$ cat src/rtl/cva6_wt_store_buf.sv
// ---------------------------------------------------------------------------
// cva6_wt_store_buf
//
// In-order store buffer between the LSU store path and the write-through
// data-cache memory port. Byte-enabled word stores are queued in a small
// circular FIFO and issued oldest-first over a req/gnt handshake. Granted
// writes are counted as outstanding until acknowledged.
//
// Optional feature (macro STORE_BUF_MERGE_EN):
//   defined   - a cacheable store to the same word as the youngest cacheable
//               entry is merged into it, provided that entry is not the one
//               currently presented on the memory port.
//   undefined - every accepted store allocates its own entry.
//
// Ports:
//   clk_i, rst_ni       clock, asynchronous active-low reset
//   st_valid_i/ready_o  store handshake; ready depends on registered state only
//   st_addr_i           store byte address (offset bits ignored)
//   st_data_i, st_be_i  lane-aligned store data and non-zero byte enables
//   st_nc_i             non-cacheable store, never merged
//   mem_req_o/gnt_i     write request handshake towards memory
//   mem_addr_o          word-aligned address of the head entry
//   mem_data_o/be_o     head entry data and byte enables
//   mem_tid_o           transaction ID, advances on every grant
//   mem_ack_i           write acknowledge, retires one outstanding write
//   rd_addr_i/rd_hit_o  load hazard check against all queued entries
//   empty_o             no queued entries and no outstanding writes
//   outstanding_o       granted-but-unacknowledged write count
// ---------------------------------------------------------------------------
module cva6_wt_store_buf #(
    parameter int unsigned DEPTH           = 2,
    parameter int unsigned ADDR_W          = 32,
    parameter int unsigned DATA_W          = 64,
    parameter int unsigned MAX_OUTSTANDING = 7,
    parameter int unsigned TID_W           = 2
) (
    input  logic                clk_i,
    input  logic                rst_ni,

    input  logic                st_valid_i,
    output logic                st_ready_o,
    input  logic [ADDR_W-1:0]   st_addr_i,
    input  logic [DATA_W-1:0]   st_data_i,
    input  logic [DATA_W/8-1:0] st_be_i,
    input  logic                st_nc_i,

    output logic                mem_req_o,
    input  logic                mem_gnt_i,
    output logic [ADDR_W-1:0]   mem_addr_o,
    output logic [DATA_W-1:0]   mem_data_o,
    output logic [DATA_W/8-1:0] mem_be_o,
    output logic [TID_W-1:0]    mem_tid_o,
    input  logic                mem_ack_i,

    input  logic [ADDR_W-1:0]   rd_addr_i,
    output logic                rd_hit_o,
    output logic                empty_o,
    output logic [2:0]          outstanding_o
);

    localparam int unsigned BeW    = DATA_W / 8;
    localparam int unsigned OffW   = $clog2(BeW);
    localparam int unsigned WaddrW = ADDR_W - OffW;
    localparam int unsigned PtrW   = (DEPTH > 1) ? $clog2(DEPTH) : 1;
    localparam int unsigned CntW   = $clog2(DEPTH + 1);
    localparam int unsigned OutW   = 3;

    // Entry storage
    logic [DEPTH-1:0]  valid_q, valid_d;
    logic [DEPTH-1:0]  nc_q, nc_d;
    logic [WaddrW-1:0] addr_q [DEPTH];
    logic [WaddrW-1:0] addr_d [DEPTH];
    logic [DATA_W-1:0] data_q [DEPTH];
    logic [DATA_W-1:0] data_d [DEPTH];
    logic [BeW-1:0]    be_q   [DEPTH];
    logic [BeW-1:0]    be_d   [DEPTH];

    // Queue bookkeeping
    logic [PtrW-1:0]   head_q, head_d;
    logic [PtrW-1:0]   tail_q, tail_d;
    logic [CntW-1:0]   count_q, count_d;
    logic [OutW-1:0]   outstanding_q, outstanding_d;
    logic [TID_W-1:0]  tid_q, tid_d;

    logic [WaddrW-1:0] st_word;
    logic [WaddrW-1:0] rd_word;
    logic [PtrW-1:0]   young_idx;
    logic              head_valid;
    logic              full;
    logic              merge_ok;
    logic              accept;
    logic              do_merge;
    logic              do_alloc;
    logic              pop;
    logic              ack_ok;
    logic              unused_offset;

    function automatic logic [PtrW-1:0] ptr_inc(input logic [PtrW-1:0] p);
        if (p == PtrW'(DEPTH - 1)) begin
            return '0;
        end
        return p + PtrW'(1);
    endfunction

    assign st_word = st_addr_i[ADDR_W-1:OffW];
    assign rd_word = rd_addr_i[ADDR_W-1:OffW];

    // Byte offsets never take part in any word compare.
    assign unused_offset = ^{st_addr_i[OffW-1:0], rd_addr_i[OffW-1:0]};

    // The youngest entry sits just behind the tail pointer.
    assign young_idx  = (tail_q == '0) ? PtrW'(DEPTH - 1) : tail_q - PtrW'(1);
    assign head_valid = valid_q[head_q];
    assign full       = (count_q == CntW'(DEPTH));

    assign mem_req_o  = head_valid && (outstanding_q < OutW'(MAX_OUTSTANDING));

`ifdef STORE_BUF_MERGE_EN
    // Merging into the presented head would change data mid-handshake.
    assign merge_ok = valid_q[young_idx] && !nc_q[young_idx] && !st_nc_i &&
                      (addr_q[young_idx] == st_word) &&
                      !(mem_req_o && (young_idx == head_q));
`else
    logic unused_merge;
    assign merge_ok     = 1'b0;
    assign unused_merge = ^{nc_q, young_idx};
`endif

    // A same-cycle grant does not open a slot: ready uses registered state.
    assign st_ready_o = !full || merge_ok;
    assign accept     = st_valid_i && st_ready_o;
    assign do_merge   = accept && merge_ok;
    assign do_alloc   = accept && !merge_ok;
    assign pop        = mem_req_o && mem_gnt_i;
    assign ack_ok     = mem_ack_i && (outstanding_q != '0);

    // -----------------------------------------------------------------------
    // Next-state logic
    // -----------------------------------------------------------------------
    always_comb begin
        valid_d       = valid_q;
        nc_d          = nc_q;
        addr_d        = addr_q;
        data_d        = data_q;
        be_d          = be_q;
        head_d        = head_q;
        tail_d        = tail_q;
        count_d       = count_q;
        outstanding_d = outstanding_q;
        tid_d         = tid_q;

        if (pop) begin
            valid_d[head_q] = 1'b0;
            head_d          = ptr_inc(head_q);
            tid_d           = tid_q + TID_W'(1);
        end

        // Merge and pop never target the same entry (see merge_ok).
        if (do_merge) begin
            for (int unsigned b = 0; b < BeW; b++) begin
                if (st_be_i[b]) begin
                    data_d[young_idx][8*b +: 8] = st_data_i[8*b +: 8];
                end
            end
            be_d[young_idx] = be_q[young_idx] | st_be_i;
        end

        if (do_alloc) begin
            valid_d[tail_q] = 1'b1;
            nc_d[tail_q]    = st_nc_i;
            addr_d[tail_q]  = st_word;
            data_d[tail_q]  = st_data_i;
            be_d[tail_q]    = st_be_i;
            tail_d          = ptr_inc(tail_q);
        end

        unique case ({do_alloc, pop})
            2'b10:   count_d = count_q + CntW'(1);
            2'b01:   count_d = count_q - CntW'(1);
            default: count_d = count_q;
        endcase

        unique case ({pop, ack_ok})
            2'b10:   outstanding_d = outstanding_q + OutW'(1);
            2'b01:   outstanding_d = outstanding_q - OutW'(1);
            default: outstanding_d = outstanding_q;
        endcase
    end

    // -----------------------------------------------------------------------
    // State registers
    // -----------------------------------------------------------------------
    always_ff @(posedge clk_i or negedge rst_ni) begin
        if (!rst_ni) begin
            valid_q       <= '0;
            nc_q          <= '0;
            head_q        <= '0;
            tail_q        <= '0;
            count_q       <= '0;
            outstanding_q <= '0;
            tid_q         <= '0;
            for (int unsigned i = 0; i < DEPTH; i++) begin
                addr_q[i] <= '0;
                data_q[i] <= '0;
                be_q[i]   <= '0;
            end
        end else begin
            valid_q       <= valid_d;
            nc_q          <= nc_d;
            head_q        <= head_d;
            tail_q        <= tail_d;
            count_q       <= count_d;
            outstanding_q <= outstanding_d;
            tid_q         <= tid_d;
            for (int unsigned i = 0; i < DEPTH; i++) begin
                addr_q[i] <= addr_d[i];
                data_q[i] <= data_d[i];
                be_q[i]   <= be_d[i];
            end
        end
    end

    // -----------------------------------------------------------------------
    // Outputs
    // -----------------------------------------------------------------------
    // Payload is zeroed when nothing is queued so an idle port stays quiet.
    assign mem_addr_o    = head_valid ? {addr_q[head_q], {OffW{1'b0}}} : '0;
    assign mem_data_o    = head_valid ? data_q[head_q] : '0;
    assign mem_be_o      = head_valid ? be_q[head_q] : '0;
    assign mem_tid_o     = tid_q;
    assign empty_o       = (count_q == '0) && (outstanding_q == '0);
    assign outstanding_o = outstanding_q;

    // Granted writes have left the buffer and are not hazard-checked.
    always_comb begin
        rd_hit_o = 1'b0;
        for (int unsigned i = 0; i < DEPTH; i++) begin
            if (valid_q[i] && (addr_q[i] == rd_word)) begin
                rd_hit_o = 1'b1;
            end
        end
    end

    // -----------------------------------------------------------------------
    // Assertions
    // -----------------------------------------------------------------------
    ack_without_outstanding_a: assert property (
        @(posedge clk_i) disable iff (!rst_ni)
        !(mem_ack_i && (outstanding_q == '0))
    );

    st_be_nonzero_a: assert property (
        @(posedge clk_i) disable iff (!rst_ni)
        st_valid_i |-> (st_be_i != '0)
    );

    req_held_stable_a: assert property (
        @(posedge clk_i) disable iff (!rst_ni)
        (mem_req_o && !mem_gnt_i) |=>
            (mem_req_o && $stable(mem_addr_o) && $stable(mem_data_o) &&
             $stable(mem_be_o) && $stable(mem_tid_o))
    );

endmodule

$ cat config.mk
export PLATFORM = asap7
export DESIGN_NAME = cva6_wt_store_buf
export DESIGN_NICKNAME = d
export VERILOG_FILES = /design/src/rtl/cva6_wt_store_buf.sv
export SDC_FILE = /design/constraint.sdc
export NUM_CORES = 1
export LEC_CHECK = 0
export BUFFER_PORTS_ARGS = -buffer_cell BUFx2_ASAP7_75t_R
export CELL_PAD_IN_SITES_DETAIL_PLACEMENT = 0
export CELL_PAD_IN_SITES_GLOBAL_PLACEMENT = 1
export CORE_AREA = 1 1 20.3 20.5
export CORNER = BC
export DETAILED_ROUTE_END_ITERATION = 7
export DIE_AREA = 0 0 21.3 21.5
export HOLD_SLACK_MARGIN = 3.0
export PLACE_DENSITY_LB_ADDON = 0.05
export SLEW_MARGIN = 20
export SYNTH_ARGS = -nofsm -noshare
export SYNTH_HDL_FRONTEND = slang
export SYNTH_SLANG_ARGS = --single-unit
export TNS_END_PERCENT = 50
$ cat constraint.sdc
# times in ps, capacitances in fF
create_clock -name clk_i -period 227 [get_ports clk_i]
set_input_delay 0 -clock clk_i [delete_from_list [all_inputs] [get_ports clk_i]]
set_output_delay 0 -clock clk_i [all_outputs]
set_load 1 [all_outputs]
[Yosys cells after proc, flatten, opt, wreduce, memory -nomap -nowiden]
Index checks and enable logic that the tools add are counted.
Widths: inputs -> output; s select.
Word-level totals
  flip-flop bits (word level): 213
  input port bits: 142
  output and inout port bits: 113
  logic and storage cells: 98
Cells by class
  add/sub/neg operators: 7
  $lt $le $gt $ge: 8
  equal/unequal tests: 7
  mux-type cells: 43
  bitwise logic cells: 5
  reductions and logical operators: 16
Operator list (count)
  $mux 64: 5
  $bwmux 128: 1
  $mux 128: 1
  $mux 29: 4
  $demux 64 s1: 1
  $bwmux 58: 1
  $eq 29x29->1: 2
  $mux 8: 5
  $mux 32: 1
  $demux 29 s1: 1
  $bwmux 16: 1
  $mux 16: 1
  $mux 1: 14
  $logic_and 1x1->1: 10
  $demux 8 s1: 1
  $eq 2x2->1 const B: 3
  $pmux 3 s2: 1
  $add 2x1->2 const B: 2
  $eq 2x1->1 const B: 2
  $ge 2x2->1 const B: 2
  $lt 1x2->1 const B: 2
  $mux 2: 2
  $not 1->2: 2
  $pmux 2 s2: 1
  other kinds (16): 20

[Logic depth before layout (Yosys ltp)]
  depth after elaboration: 9
  mapped depth: 8
  depth with buffers taken out: 5

[Worst setup path after synthesis]
OpenSTA, ideal clock, no wires.
  kind: reg-to-reg
  from: register count_q[0]
  to: register addr_q[30] in the netlist's numbering
  setup time: 14.8 ps
  arrival: 173.4 ps
  data required time: 212.2 ps
  slack: 38.8 ps
  stages on the path, launching flop included: 8
  buffers on the path: 3
  clock period less this slack: 188.2 ps
  path through: DFFASRHQNx1 > INVx1 > OA21x2 > BUFx3 > AND2x4 > BUFx4f > BUFx2 > AO21x1
Between the ends
  word-level cells in the longest chain between the ends: 3
Ends and longest elaborated chain
  start: declaration: RTL line 81  | logic [CntW-1:0] count_q, count_d;
  start signal: assignment: RTL line 212  | count_q <= count_d;
  $eq 2x2->1: RTL line 114  | assign full = (count_q == CntW'(DEPTH));
  $logic_not 1->1: RTL line 130  | assign st_ready_o = !full || merge_ok;
  $logic_and 1x1->1: RTL line 131  | assign accept = st_valid_i && st_ready_o;
  end signal: indexed assignment: RTL line 216  | addr_q[i] <= addr_d[i];
  end: declaration: RTL line 71  | logic [WaddrW-1:0] addr_q [DEPTH];
Every way passes these cells.
A chain may end at the register's enable or synchronous reset.

[Final worst setup path]
  from: register addr_q[55] in the netlist's numbering
  to: output port rd_hit_o
Between the ends
  word-level cells in the longest chain between the ends: 4
Ends and longest elaborated chain
  $eq 29x29->1: RTL line 238  | if (valid_q[i] && (addr_q[i] == rd_word)) begin
  $logic_and 1x1->1: RTL line 238
  $mux 1 (2 in series): RTL line 238
  end: declaration: RTL line 56  | output logic rd_hit_o,
Every way passes these cells.

==> metrics.txt <==
Final Skew=~6 ps; largest family of logic cells by synthesized area=compound AO/OA/AOI/OAI gates; IO buf count=between 200 and 250; Skew-Pair Late Insertion Delay=between 70 and 80 ps; clk buf depth=3; fillers=1,931; Layout area overhead=57.4%; CP Launch Type=flop; crit path max fanout=2; DRC Markers=0; vias in the first global route=between 10k and 15k; CP max stage delay=about 45 ps; Max Clk Rate=about 3800 MHz; CTS tree=done; core area=369 sq um; synth top area cells=DFFASRHQNx1 49%, AO21x1 11%, OA211x2 7.2%, NAND2x1 5.7%, AND3x1 5.6%; post-synth top area share=0.490; Cell Chain, Critical Path=XNOR2x2 > OR5x1 > OR4x1 > OR4x1 > OAI22x1 > BUFx3; crit-path leading delay family=simple AND/OR/NAND/NOR gates; # H-tree levels=1; routed len/inst=between 2 and 2.5 microns; die span in y=between 20 and 25 microns; die area=458 sq um; Most common cell on crit path=OR4x1; starting density of the core=0.448; sequential-to-total area share from yosys stat=0.490; Post-Syn Instances=about 1.2k; adder-cell share of the synthesized area=0; Power Total=10.6 mW; Top FF cell, synth=DFFASRHQNx1; Worst path slowest cell=DFFASRHQNx1; Setup CP Type=flop to output port; layout cell share with drive strength beyond 1=0.521; maxcap violations=0; Synth Cell Area=approximately 160 sq um; Final Instance Area=between 200 and 300 sq um; XOR/XNOR Fraction of Synth Area=0.0311; synthesized flop and latch total=around 210; clock-pin slew on the worst setup and hold paths=about 12 ps; post-synthesis simple-gate area fraction=0.185; Pleak=between 100 and 150 nW; Final Hold Slack=between 6 and 7 ps; DR iter-0 viols=between 300 and 400; syn_area_per_cell=roughly 0.14 sq um; post-route ant nets=0; GRT Residual Overflow=0; # IOs=around 260; final number of max-transition violations=0; accumulated negative setup slack=-1631 ps; relative slew slack=0.365; CTS root buf=BUFx4; ANT cells=0; Fin. Hold Viols=0; row cnt=71; CP required=roughly 230 ps; Worst Hold Class=input port to flop; drt first pass iters=4; Worst Path Arrival=262 ps; setup violators final=between 100 and 150; Worst-Margin Slew=around 200 ps; worst vdd ir=about 15 mV; Commonest cells post-synth=213 x DFFASRHQNx1, 207 x AO21x1, 118 x INVx1; synth unique cells=33; via/cell ratio=6.67; count leader, synth=DFFASRHQNx1; Num Clock Sinks=between 200 and 250; total number of vias=16.4k; RSZ-0062 raised after global routing=yes; failing checks=setup timing; pre-CTS setup slack=around 21 ps; Yosys top cell by area=DFFASRHQNx1; GRT Total Usage=0.123; final setup margin=-34.6 ps; first-pass GRT wire length=~7.2 mm; critical path capture point type=output port; dpl hpwl=about 2.8 mm; CP Buf/Inv Count=1; Power Density=between 40,000 and 50,000 mW/mm^2; dpl cell area=slightly below 200 sq um; outcome=finished with violations; Die W=21.3 microns; Tcrit/Tclk final=1.15; nets=around 2.4k; yosys warns=1; largest net degree at the start of global routing=83; Routed WL=approximately 5.3 mm; compound-cell area share of the yosys netlist=0.216; Placer Congestion=slightly below 0.6; total CTS buffers=26; fin crit period=approximately 260 ps; Async SR Flop Fraction=1.00
metrics by stage:
stage | util | instances
after CTS | 0.633 | 2139
after global routing | 0.704 | 2457
final | 0.704 | 2457
after floorplan | - | 1367
after global placement | 0.524 | 1695
after detailed placement | 0.524 | 1695
worst paths after layout:
kind | start | endpoint | slack (ps) | depth (start not counted)
max | addr_q[55]$_DFFE_PN0P_ | rd_hit_o | -35 | 6
min | mem_ack_i | outstanding_o[2]$_DFFE_PN0P_ | 6 | 8
max reg2reg | count_q[0]$_DFFE_PN0P_ | data_q[72]$_DFFE_PN0P_ | 6 | 6
min reg2reg | data_q[12]$_DFFE_PN0P_ | data_q[12]$_DFFE_PN0P_ | 48 | 2
max in group asynchronous | rst_ni | addr_q[14]$_DFFE_PN0P_ | 106 | 7
min in group asynchronous | rst_ni | data_q[95]$_DFFE_PN0P_ | 12 | 7
cell families (layout without fill, tap and decap cells):
family,Yosys count,in the layout
AO/OA/AOI/OAI,351,352
AND/OR/NAND/NOR,343,343
flip-flops,213,213
buffers and inverters,212,1159
XOR/XNOR,32,32
other,2,216
tightest hold or removal path, stage by stage:
cell     delay [ps]
BUFx2            10
BUFx2            11
BUFx2            11
BUFx2            11
BUFx2            11
BUFx2            14
OR3x4            15
AOI22x1           7
state kept, by name, indices dropped and copies added, names as in the netlist:
name and cells:
be_q 16, valid_q 2, tail_q 1, head_q 1, count_q 2, data_q 128, mem_tid_o 2, addr_q 58
outstanding_o 3
final cells by class:
type,instances,area [sq um],area share
tap,142,4.14,0.0160
sequential,213,80.7,0.311
clock inverter,4,0.321,0.00124
inverter,118,5.18,0.0199
tie,216,9.45,0.0364
multi-input combinational,727,72.0,0.278
timing repair buffer,993,80.7,0.311
clock buffer,44,7.06,0.0272
timing repair:
action	CTS	global route
pin swaps	6	23
gates cloned	16	13
hold buffers	360	297
endpoints found under the setup margin	102	105
endpoints found under the hold margin	422	267
setup buffers	20	13
gates resized for setup	108	78
placed cells by master (no fill, tap or decap), types with 4 or more instances in the layout:
master       count
BUFx2          812
DFFASRHQNx1    213
TIEHIx1        213
AO21x1         207
BUFx3          125
INVx1          117
AND3x1         105
NOR2x1         104
OA211x2        102
NAND2x1         97
BUFx6f          42
BUFx8           33
XNOR2x2         32
OAI22x1         13
NAND2x2         11
AO22x1          10
OR4x1           10
BUFx12f         10
OA21x2           6
AO221x1          6
BUFx4            6
OR5x1            5
AND2x2           5
BUFx12           5
BUFx16f          4
power breakdown:
group	switching, mW	internal, mW
combinational	2.69	3.57
sequential	0.551	2.40
clock	0.545	0.803
total	3.78	6.77
per-layer routing:
layer  track usage  vias to the layer above  routed length, microns
M4          0.0281                      204                     650
M5          0.0299                        0                     197
M2           0.289                     8912                    1830
M1               -                     5975                       -
M7               0                        -                       0
M6               0                        0                       0
M3           0.256                     1297                    2660
No activity file was read; power rests on OpenSTA's default activity.
